--- src/rtl/spi_target_if.sv ---
// spi_target_if: SPI pin and handler byte bundle for spi_target.
//   spi_sclk, spi_cs_n, spi_mosi : SPI pins from the controller (asynchronous to clk)
//   spi_miso                      : SPI data back to the controller
//   spi_tx_byte                   : next byte to transmit, owned by the instruction handler
//   spi_rx_valid / spi_rx_byte    : one-cycle strobe and last completed received byte
// Modports: master = controller/handler side, slave = spi_target.
interface spi_target_if;
   localparam int unsigned BYTE_W = 8;

   logic              spi_sclk;
   logic              spi_cs_n;
   logic              spi_mosi;
   logic              spi_miso;
   logic [BYTE_W-1:0] spi_tx_byte;
   logic              spi_rx_valid;
   logic [BYTE_W-1:0] spi_rx_byte;

   modport master (
      output spi_sclk, spi_cs_n, spi_mosi, spi_tx_byte,
      input  spi_miso, spi_rx_valid, spi_rx_byte
   );

   modport slave (
      input  spi_sclk, spi_cs_n, spi_mosi, spi_tx_byte,
      output spi_miso, spi_rx_valid, spi_rx_byte
   );
endinterface

--- src/rtl/spi_target.sv ---
// spi_target: byte-level SPI mode-0 target, MSB first, oversampled in the clk domain.
//   clk, rst_n : system clock and synchronous active-low reset
//   bus        : spi_target_if.slave (SPI pins, handler tx byte, rx strobe/byte)
// Received bytes appear as a one-cycle spi_rx_valid with spi_rx_byte; spi_tx_byte is
// captured at chip-select assertion and at every byte-boundary sclk falling edge.
module spi_target #(
   parameter int unsigned SYNC_STAGES = 2
) (
   input  logic        clk,
   input  logic        rst_n,
   spi_target_if.slave bus
);
   localparam int unsigned BYTE_W = 8;
   localparam int unsigned CNT_W  = 3;
   localparam logic [CNT_W-1:0] CNT_LAST = CNT_W'(BYTE_W - 1);

   typedef enum logic {
      ST_IDLE   = 1'b0,
      ST_ACTIVE = 1'b1
   } state_t;

   logic [SYNC_STAGES-1:0] r_sclk_sync;
   logic [SYNC_STAGES-1:0] r_cs_sync;
   logic [SYNC_STAGES-1:0] r_mosi_sync;
   logic                   r_sclk_hist;
   logic                   r_cs_hist;
   logic                   r_armed;

   logic                   w_sclk;
   logic                   w_cs_n;
   logic                   w_mosi;
   logic                   w_sclk_rise;
   logic                   w_sclk_fall;
   logic                   w_cs_fall;
   logic                   w_cs_rise;

   state_t                 r_state;
   state_t                 w_state_nxt;

   logic [CNT_W-1:0]       r_cnt;
   logic [BYTE_W-1:0]      r_tx_sr;
   logic [BYTE_W-2:0]      r_rx_sr;
   logic [BYTE_W-1:0]      r_rx_byte;
   logic                   r_rx_valid;

   logic [CNT_W-1:0]       w_cnt_nxt;
   logic [BYTE_W-1:0]      w_tx_sr_nxt;
   logic [BYTE_W-2:0]      w_rx_sr_nxt;
   logic [BYTE_W-1:0]      w_rx_byte_nxt;
   logic                   w_rx_valid_nxt;
   logic [BYTE_W-1:0]      w_rx_shift;

   // Input synchronizers plus one history flop per edge-detected signal.
   // The cs chain resets low and r_armed clears, so a chip select held low across
   // reset is not taken as a new assertion until cs_n has been seen high again.
   always_ff @(posedge clk) begin
      if (!rst_n) begin
         r_sclk_sync <= '0;
         r_cs_sync   <= '0;
         r_mosi_sync <= '0;
         r_sclk_hist <= 1'b0;
         r_cs_hist   <= 1'b1;
         r_armed     <= 1'b0;
      end else begin
         r_sclk_sync <= {r_sclk_sync[SYNC_STAGES-2:0], bus.spi_sclk};
         r_cs_sync   <= {r_cs_sync[SYNC_STAGES-2:0], bus.spi_cs_n};
         r_mosi_sync <= {r_mosi_sync[SYNC_STAGES-2:0], bus.spi_mosi};
         r_sclk_hist <= w_sclk;
         r_cs_hist   <= w_cs_n;
         if (w_cs_n) begin
            r_armed <= 1'b1;
         end
      end
   end

   assign w_sclk      = r_sclk_sync[SYNC_STAGES-1];
   assign w_cs_n      = r_cs_sync[SYNC_STAGES-1];
   assign w_mosi      = r_mosi_sync[SYNC_STAGES-1];
   assign w_sclk_rise = w_sclk & ~r_sclk_hist;
   assign w_sclk_fall = ~w_sclk & r_sclk_hist;
   assign w_cs_fall   = ~w_cs_n & r_cs_hist & r_armed;
   assign w_cs_rise   = w_cs_n & ~r_cs_hist;
   assign w_rx_shift  = {r_rx_sr, w_mosi};

   // State register.
   always_ff @(posedge clk) begin
      if (!rst_n) begin
         r_state <= ST_IDLE;
      end else begin
         r_state <= w_state_nxt;
      end
   end

   // Next-state logic.
   always_comb begin
      w_state_nxt = r_state;
      case (r_state)
         ST_IDLE:   if (w_cs_fall) w_state_nxt = ST_ACTIVE;
         ST_ACTIVE: if (w_cs_rise) w_state_nxt = ST_IDLE;
         default:   w_state_nxt = ST_IDLE;
      endcase
   end

   // Datapath/output next values; cs_rise takes priority over a coincident sclk edge.
   always_comb begin
      w_cnt_nxt      = r_cnt;
      w_tx_sr_nxt    = r_tx_sr;
      w_rx_sr_nxt    = r_rx_sr;
      w_rx_byte_nxt  = r_rx_byte;
      w_rx_valid_nxt = 1'b0;
      case (r_state)
         ST_IDLE: begin
            if (w_cs_fall) begin
               w_cnt_nxt   = '0;
               w_tx_sr_nxt = bus.spi_tx_byte;
            end
         end
         ST_ACTIVE: begin
            if (w_cs_rise) begin
               // Partial byte discarded; clearing the tx register parks MISO low.
               w_cnt_nxt   = '0;
               w_tx_sr_nxt = '0;
            end else if (w_sclk_rise) begin
               w_rx_sr_nxt = w_rx_shift[BYTE_W-2:0];
               w_cnt_nxt   = r_cnt + CNT_W'(1);
               if (r_cnt == CNT_LAST) begin
                  w_rx_byte_nxt  = w_rx_shift;
                  w_rx_valid_nxt = 1'b1;
               end
            end else if (w_sclk_fall) begin
               if (r_cnt == '0) begin
                  w_tx_sr_nxt = bus.spi_tx_byte;
               end else begin
                  w_tx_sr_nxt = {r_tx_sr[BYTE_W-2:0], 1'b0};
               end
            end
         end
         default: begin
            w_cnt_nxt = '0;
         end
      endcase
   end

   // Datapath and output registers.
   always_ff @(posedge clk) begin
      if (!rst_n) begin
         r_cnt      <= '0;
         r_tx_sr    <= '0;
         r_rx_sr    <= '0;
         r_rx_byte  <= '0;
         r_rx_valid <= 1'b0;
      end else begin
         r_cnt      <= w_cnt_nxt;
         r_tx_sr    <= w_tx_sr_nxt;
         r_rx_sr    <= w_rx_sr_nxt;
         r_rx_byte  <= w_rx_byte_nxt;
         r_rx_valid <= w_rx_valid_nxt;
      end
   end

   // MISO is the tx register MSB, so it is a direct flop output.
   assign bus.spi_miso     = r_tx_sr[BYTE_W-1];
   assign bus.spi_rx_valid = r_rx_valid;
   assign bus.spi_rx_byte  = r_rx_byte;

endmodule

--- src/flat_wrapper.sv ---
// flat-port wrapper written by rule: the top's interface ports become plain ports
module spi_target_flat 
#(
   parameter int unsigned SYNC_STAGES = 2
)
  (clk, rst_n, bus_spi_sclk, bus_spi_cs_n, bus_spi_mosi, bus_spi_tx_byte, bus_spi_miso, bus_spi_rx_valid, bus_spi_rx_byte);
  spi_target_if bus_i ();
  input  logic clk;
  input  logic rst_n;
  input wire logic [$bits(bus_i.spi_sclk)-1:0] bus_spi_sclk;
  input wire logic [$bits(bus_i.spi_cs_n)-1:0] bus_spi_cs_n;
  input wire logic [$bits(bus_i.spi_mosi)-1:0] bus_spi_mosi;
  input wire logic [$bits(bus_i.spi_tx_byte)-1:0] bus_spi_tx_byte;
  output wire logic [$bits(bus_i.spi_miso)-1:0] bus_spi_miso;
  output wire logic [$bits(bus_i.spi_rx_valid)-1:0] bus_spi_rx_valid;
  output wire logic [$bits(bus_i.spi_rx_byte)-1:0] bus_spi_rx_byte;
  assign bus_i.spi_sclk = bus_spi_sclk;
  assign bus_i.spi_cs_n = bus_spi_cs_n;
  assign bus_i.spi_mosi = bus_spi_mosi;
  assign bus_i.spi_tx_byte = bus_spi_tx_byte;
  assign bus_spi_miso = bus_i.spi_miso;
  assign bus_spi_rx_valid = bus_i.spi_rx_valid;
  assign bus_spi_rx_byte = bus_i.spi_rx_byte;
  spi_target #(.SYNC_STAGES(SYNC_STAGES)) u_core (.clk(clk), .rst_n(rst_n), .bus(bus_i));
endmodule
--- config.mk ---
export PLATFORM = ihp-sg13g2
export DESIGN_NAME = spi_target_flat
export DESIGN_NICKNAME = d
export VERILOG_FILES = /design/src/rtl/spi_target_if.sv /design/src/rtl/spi_target.sv /design/src/flat_wrapper.sv
export SDC_FILE = /design/constraint.sdc
export NUM_CORES = 1
export LEC_CHECK = 0
export BUFFER_PORTS_ARGS = -buffer_cell sg13g2_buf_2
export CORE_UTILIZATION = 25
export DETAILED_ROUTE_END_ITERATION = 7
export GPL_TIMING_DRIVEN = 1
export HOLD_SLACK_MARGIN = 0.02
export SLEW_MARGIN = 10
export SYNTH_ARGS = -nofsm -noshare
export SYNTH_HDL_FRONTEND = slang
export SYNTH_SLANG_ARGS = --single-unit
--- constraint.sdc ---
create_clock -name clk -period 1.26 [get_ports clk]
set_input_delay 0.189 -clock clk [delete_from_list [all_inputs] [get_ports clk]]
set_output_delay 0.189 -clock clk [all_outputs]
set_load 0.005 [all_outputs]
==> run summary, run 1 <==
Routed wire per std cell - 18.3 um
Initial Util - 0.259
Max Cap Viol - 0
CP Class - reg2reg
Area contributors post-synth - dfrbpq_1 61%, o21ai_1 6.4%, and2_1 4.6%
number of gates resized after cts - 0
vias in the first global route - 1,153
Metal3 WL - 1570 um
cell area power density - 629 mW/mm^2
Leakage Power - 505 nW
Nets - 241
Final ANT Viol Nets - 0
crit share post-route - 0.890
crit end category - flop
initial antenna violation count - 0
Reg-to-Reg Start - u_core.r_cs_hist
library cells used by synthesis - 24
HP Class - in2reg
Reg clk slew, reported paths - 0.04 ns
VDD IR max - 3.10 mV
CP delay by family, top - simple AND/OR/NAND/NOR gates
worst skew pair latency - 0.22 ns
Area Growth Syn to Fin - 19.9%
CTS tree - built
final max-slew violation count - 0
startpoint of the worst hold path - bus_spi_mosi
Ant. Diodes - 0
clk sinks - 37
Setup violations, final - 0
Crit path required time - 1.37 ns
Worst Reg2Reg Path Length in Cells - 6
post-CTS setup buffer count - 0
Hold Buf Count CTS - 0
post-route cell area - 0.00356 mm^2
dpl cell area - 0.00341 mm^2
status - finished clean
ratio of cells with drive above 1 in the final layout - 0.144
Max transition margin - 0.874
DP HPWL - 3180 um
Seq/Total Area, Yosys - 0.611
H-tree lvl count - 3
total congestion overflow - 0
core region area - 0.0115 mm^2
cell taking the most area after synthesis - dfrbpq_1
root buf cell - buf_4
die area - 0.0207 mm^2
WL Metal4 - 59 um
Seq cells post-synth - 37
Crit Reg-Reg Endpoint - u_core.r_rx_sr[5]
Slowest-stage cell, CP - dfrbpq_1
Total GRT Usage - 0.0310
buffers added on ports - 22
share of Yosys cell area claimed by the top area cell type - 0.611
CP Data Arrival Time - 1.23 ns
vias - 1,142
worst reg2reg setup slack - 0.14 ns
Worst setup SP type - flop
Pre-antenna DRT Iters - 4
DRT Wirelength - 4180 um
synthesized instance count - 157
count of buffer and inverter cells on the critical path - 2
CP dominant cell by count - buf_1
DRT Metal2 WL - 2560 um
slew of the pin with the lowest slew margin - 0.315 ns
I/O pin cnt - 23
Critical Path Fanout Max - 7
final setup TNS - 0 ns
Mapped Avg Cell Area - 18.9 um^2
Rows - 28
tapcell count - 0
final hold viol count - 0
Placer Congestion - 0.466
RSZ-0062 raised after global routing - no
Synth Warn # - 1
most frequent cells in the layout - 37 x dfrbpq_1, 37 x tiehi, 23 x buf_2
Vias per Instance - 4.99
Min-Delay Endpoint - u_core.r_mosi_sync[0]
Largest stage delay, worst path - 0.20 ns
Die X - 144 um
Final Skew - 0.00349 ns
Die Y - 144 um
First DRT Iteration DRCs - 38
Max Used Layer - Metal4
hold depth - 2
clk buf depth - 2
Num CTS Buffers - 9
# DRC - 0
first-pass GRT wire length - 6880 um
Mapped Area - 0.00297 mm^2
largest net degree at the start of global routing - 9
crit-path cells - nand2b_2 -> nand4_1 -> buf_1 -> buf_1 -> mux2_1 -> and2_1
crit path time final - 1.12 ns
Max Fclk - 0.892 GHz
max-fanout violation count - 0
power by group:
| part | internal, mW | switching, mW |
|---|---|---|
| Combinational | 0.0322 | 0.0457 |
| Clock | 0.268 | 0.261 |
| Sequential | 1.62 | 0.0112 |
| Total | 1.92 | 0.318 |
worst max path at each step:
stage | cells after the start | startpoint | end
after global placement | 6 | u_core.r_cs_hist | u_core.r_rx_sr[3]
after CTS | 6 | u_core.r_cs_hist | u_core.r_rx_sr[5]
after global routing | 5 | u_core.r_cs_hist | u_core.bus.spi_rx_byte[4]
after floorplan | 7 | u_core.r_cs_hist | u_core.bus.spi_rx_byte[6]
after detailed placement | 6 | u_core.r_cs_hist | u_core.r_rx_sr[5]
final | 6 | u_core.r_cs_hist | u_core.r_rx_sr[5]
cell families (layout without fill, tap and decap cells):
kind of cell           Yosys count  in the layout  share of synthesized area
and+or+nand+nor                 52             52                      0.156
AOI/OAI and AO/OA               43             43                      0.138
DFF                             37             37                      0.611
buffers and inverters           17             53                     0.0495
muxes                            7              7                     0.0428
other                            1             37                    0.00245
per-stage QoR:
step | setup slack, ns | util | power (mW) | hold WS [ns] | std cells
4_1_cts | 0.120 | 0.310 | 2.26 | 0.108 | 229
5_1_grt | 0.0434 | 0.310 | 2.33 | 0.0913 | 229
2_1_floorplan | 0.317 | - | 1.70 | 0.249 | 193
3_5_place_dp | 0.134 | 0.297 | 1.73 | 0.252 | 217
6_report | 0.139 | 0.310 | 2.24 | 0.118 | 229
3_3_place_gp | 0.188 | 0.297 | 1.72 | 0.250 | 217
worst register-to-register path, stage delays in order (launching register included):
cell and delay [ns]:
dfrbpq_1 0.20, nand2b_2 0.11, nand4_1 0.14, buf_1 0.18
buf_1 0.15, mux2_1 0.15, and2_1 0.08
flip-flops by register name, summed over array words and instances, names as in the netlist:
signal / cells
u_core.bus.spi_rx_byte: 8
u_core.bus.spi_rx_valid: 1
u_core.r_armed: 1
u_core.r_cnt: 3
u_core.r_cs_hist: 1
u_core.r_cs_sync: 2
u_core.r_mosi_sync: 2
u_core.r_rx_sr: 7
u_core.r_sclk_hist: 1
u_core.r_sclk_sync: 2
u_core.r_state: 1
u_core.r_tx_sr: 8
layer usage:
layer | vias to the layer above | global-route usage
Metal1 | 672 | -
Metal2 | 458 | 0.0866
Metal3 | 12 | 0.0425
Metal4 | 0 | 0
Metal5 | - | 0
synth_stat cells (all sizes together):
| cell | instances |
|---|---|
| dfrbpq | 37 |
| o21ai | 21 |
| and2 | 15 |
| a21oi | 13 |
| buf | 11 |
| nand2 | 11 |
| nand3 | 9 |
| a22oi | 7 |
| mux2 | 7 |
| inv | 6 |
| nor2 | 5 |
| nor2b | 3 |
| or3 | 3 |
| a21o | 2 |
| nand2b | 2 |
| nand3b | 1 |
| nand4 | 1 |
| nor3 | 1 |
| or2 | 1 |
| tiehi | 1 |
cell type report:
type	count	area, um^2
clock buffer	9	131
clock inverter	3	16.3
fill	766	7920
inverter	6	32.7
multi-input combinational	102	1000
sequential	37	1810
tie	37	269
timing repair buffer	35	296
Note: power is estimated with default switching activity, not from simulation.
==> run 2, diff against run 1 <==
--- a/config.mk
+++ b/config.mk
@@ -5,6 +5,7 @@
 export SDC_FILE = /design/constraint.sdc
 export NUM_CORES = 1
 export LEC_CHECK = 0
+export ABC_AREA = 1
 export BUFFER_PORTS_ARGS = -buffer_cell sg13g2_buf_2
 export CORE_UTILIZATION = 25
 export DETAILED_ROUTE_END_ITERATION = 7
==> run summary, run 2 <==
most common cell after layout, fill and taps aside - nand2_1
Critical Path Fanout Max - 8 (+1)
mux contribution to synthesized area - 0 (-0.0428)
Area contributors post-synth - dfrbpq_1 56%, nand2_1 11%, a21oi_1 5.3%
most frequent cells in the layout - 50 x nand2_1, 37 x dfrbpq_1, 37 x tiehi
status - finished clean
Die Y - 149 um (+3.3%)
final hold viol count - 0 (unchanged)
Max transition margin - 0.918 (+0.0436)
post-CTS setup buffer count - 0 (unchanged)
Ant. Diodes - 0 (unchanged)
clk sinks - 37 (unchanged)
fillcell total - 868 (+13%)
dpl ws - 0.213 ns (+0.0797 ns)
Final ANT Viol Nets - 0 (unchanged)
buffers added on ports - 22 (unchanged)
final setup TNS - 0 ns (unchanged)
count of buffer and inverter cells on the critical path - 2 (unchanged)
WL Metal4 - 52 um (-12%)
number of gates resized after cts - 0 (unchanged)
Num CTS Buffers - 9 (unchanged)
CP dominant cell by count - nand2_1
vias in the first global route - 1,458 (+26%)
part of the power in registers - 0.713 (-0.015)
crit end category - flop
Logic pwr share - 0.055 (+0.020)
RSZ-0062 raised after global routing - no
synthesized instance count - 212 (+35%)
root buf cell - buf_4
Placer Congestion - 0.452 (-3.2%)
cell taking the most area after synthesis - dfrbpq_1
dominant cell by count in the synthesized netlist - nand2_1
Top FF cell, synth - dfrbpq_1
final worst slack - 0.184 ns (+0.0450 ns)
Worst Reg2Reg Path Length in Cells - 8 (+2)
Rows - 29 (+3.6%)
max-fanout violation count - 0 (unchanged)
Synth Warn # - 1 (unchanged)
largest net degree at the start of global routing - 9 (unchanged)
NetSw - 0.359 mW (+13%)
DRT Wirelength - 5080 um (+21%)
Multi-input gate area - 0.00116 mm^2 (+16%)
Worst setup SP type - flop
simple-gate share of the synthesized area - 0.280 (+0.123)
Seq cells post-synth - 37 (unchanged)
Largest stage delay, worst path - 0.25 ns (+0.05 ns)
CP Data Arrival Time - 1.19 ns (-0.04 ns)
Hold Buf Count CTS - 0 (unchanged)
Nets - 297 (+23%)
Routed wire per std cell - 17.8 um (-2.4%)
slew of the pin with the lowest slew margin - 0.206 ns (-0.109 ns)
Crit Reg-Reg Endpoint - u_core.r_tx_sr[6]
startpoint of the worst hold path - bus_spi_mosi
clk buf depth - 2 (unchanged)
Clock Power Share - 0.233 (-0.004)
Reg-to-Reg Start - u_core.r_state
Seq/Total Area, Yosys - 0.561 (-0.0495)
crit share post-route - 0.854 (-0.0357)
CP Class - reg2reg
post-synthesis xor/xnor area fraction - 0 (unchanged)
crit-path cells - inv_1 -> a21oi_2 -> nand2_1 -> nand2_1 -> buf_1 -> nand2b_1 -> nand2_1 -> nor2_1
CP delay by family, top - simple AND/OR/NAND/NOR gates
VDD IR max - 12.3 mV (+300%)
library cells used by synthesis - 22 (-8.3%)
HP Class - in2reg
Vias per Instance - 4.87 (-2.3%)
Initial Util - 0.260 (+0.00155)
crit path time final - 1.08 ns (-0.0450 ns)
hold depth - 3 (+1)
vias - 1,389 (+22%)
Placed Cells - 273 (+26%)
Setup violations, final - 0 (unchanged)
switching share of power - 0.156 (+0.0135)
I/O pin cnt - 23 (unchanged)
Min-Delay Endpoint - u_core.r_mosi_sync[0]
die area - 0.0221 mm^2 (+6.6%)
first-pass GRT wire length - 8340 um (+21%)
Pre-antenna DRT Iters - 4 (unchanged)
Min Hold Slack - 0.109 ns (-0.00843 ns)
Non-Filler Instances - 285 (+24%)
final max-slew violation count - 0 (unchanged)
worst skew pair latency - 0.22 ns (about the same)
critical path depth - 8 (+2)
Crit path required time - 1.37 ns (about the same)
Leakage Power - 542 nW (+7.3%)
CTS tree - built
Die X - 149 um (+3.3%)
H-tree lvl count - 3 (unchanged)
Final Skew - 0.00541 ns (+0.00192 ns)
Slowest-stage cell, CP - dfrbpq_1
Reg clk slew, reported paths - 0.04 ns (about the same)
DP HPWL - 3870 um (+22%)
initial antenna violation count - 0 (unchanged)
Total GRT Usage - 0.0345 (+0.00354)
Storage cell area - 0.00181 mm^2 (unchanged)
ratio of cells with drive above 1 in the final layout - 0.154 (+0.0103)
cell area power density - 603 mW/mm^2 (-4.1%)
Area Growth Syn to Fin - 18.5%
core region area - 0.0124 mm^2 (+8.2%)
Metal3 WL - 2290 um (+46%)
DRT Metal2 WL - 2740 um (+7.2%)
most frequent cells after synthesis - 50 x nand2_1, 37 x dfrbpq_1, 25 x inv_1, 23 x nor2_1, 19 x a21oi_1
total congestion overflow - 0 (unchanged)
P_int - 1.95 mW (+1.5%)
Mapped Area - 0.00323 mm^2 (+8.8%)
worst reg2reg setup slack - 0.18 ns (+0.05 ns)
share of Yosys cell area claimed by the top area cell type - 0.561 (-0.0495)
largest family of logic cells by synthesized area - simple AND/OR/NAND/NOR gates
Compound-Gate Fraction of Synth Area - 0.0803 (-0.0577)
First DRT Iteration DRCs - 40 (+5.3%)
# DRC - 0 (unchanged)
Max Cap Viol - 0 (unchanged)
Max Fclk - 0.929 GHz (+4.2%)
tapcell count - 0 (unchanged)
Mapped Avg Cell Area - 15.2 um^2 (-19%)
-- run 2: changes by cell type after synthesis, sizes merged, moves of 7 or more --
cell    before  now
a21oi       13   20
a22oi        7    0
and2        15    0
inv          6   27
mux2         7    0
nand2       11   53
nand2b       2   11
nand3        9   17
nor2         5   26
o21ai       21    8
-- run 2: area by class of cell --
cell class                      count  share of cell area
Clock buffer                        9              0.0341
Sequential cell                    37               0.474
Tie cell                           37              0.0702
Clock inverter                      3             0.00427
Inverter                           27              0.0403
Timing Repair Buffer               33              0.0735
Multi-Input combinational cell    139               0.304
-- run 2: worst max-delay path by stage --
stage	startpoint	slack [ns]	to
after floorplan	u_core.r_sclk_sync[1]	0.34	u_core.bus.spi_rx_byte[0]
after global placement	u_core.r_state	0.25	u_core.r_tx_sr[4]
after detailed placement	u_core.r_state	0.21	u_core.r_tx_sr[6]
after CTS	u_core.r_state	0.19	u_core.r_tx_sr[6]
after global routing	u_core.r_state	0.05	u_core.r_tx_sr[4]
final	u_core.r_state	0.18	u_core.r_tx_sr[6]
-- run 2: stage by stage --
step                      area [um^2]   util  power [mW]
after global routing             3830  0.308        2.40
after CTS                        3830  0.308        2.33
after floorplan                  3490      -        1.75
after detailed placement         3680  0.296        1.79
after global placement           3680  0.296        1.79
final                            3830  0.308        2.31
-- run 2: power groups by stage --
stage / Sequential [mW] / Combinational, mW / Clock [mW]
6_report: 1.64 / 0.126 / 0.537
5_1_grt: 1.65 / 0.146 / 0.608
4_1_cts: 1.64 / 0.125 / 0.557
3_5_place_dp: 1.66 / 0.124 / 0
3_3_place_gp: 1.66 / 0.123 / 0
2_1_floorplan: 1.66 / 0.0933 / 0
-- run 2: cells by family after synthesis --
| family | Yosys count |
|---|---|
| AOI/OAI and AO/OA | 28 |
| other | 1 |
| buffers and inverters | 35 |
| DFF | 37 |
| and+or+nand+nor | 111 |
-- run 2: worst reg2reg max path: cells and delay by family (launching register included) --
| kind | cells | stage delay [ns] |
|---|---|---|
| and+or+nand+nor | 5 | 0.32 |
| DFF | 1 | 0.25 |
| buffers and inverters | 2 | 0.25 |
| AOI/OAI and AO/OA | 1 | 0.15 |
-- run 2: layer usage --
layer,part of all wire,vias to the layer above,track usage
Metal2,0.54,583,0.0823
Metal5,0,-,0
Metal1,-,794,-
Metal4,0.010,0,0
Metal3,0.45,12,0.0582
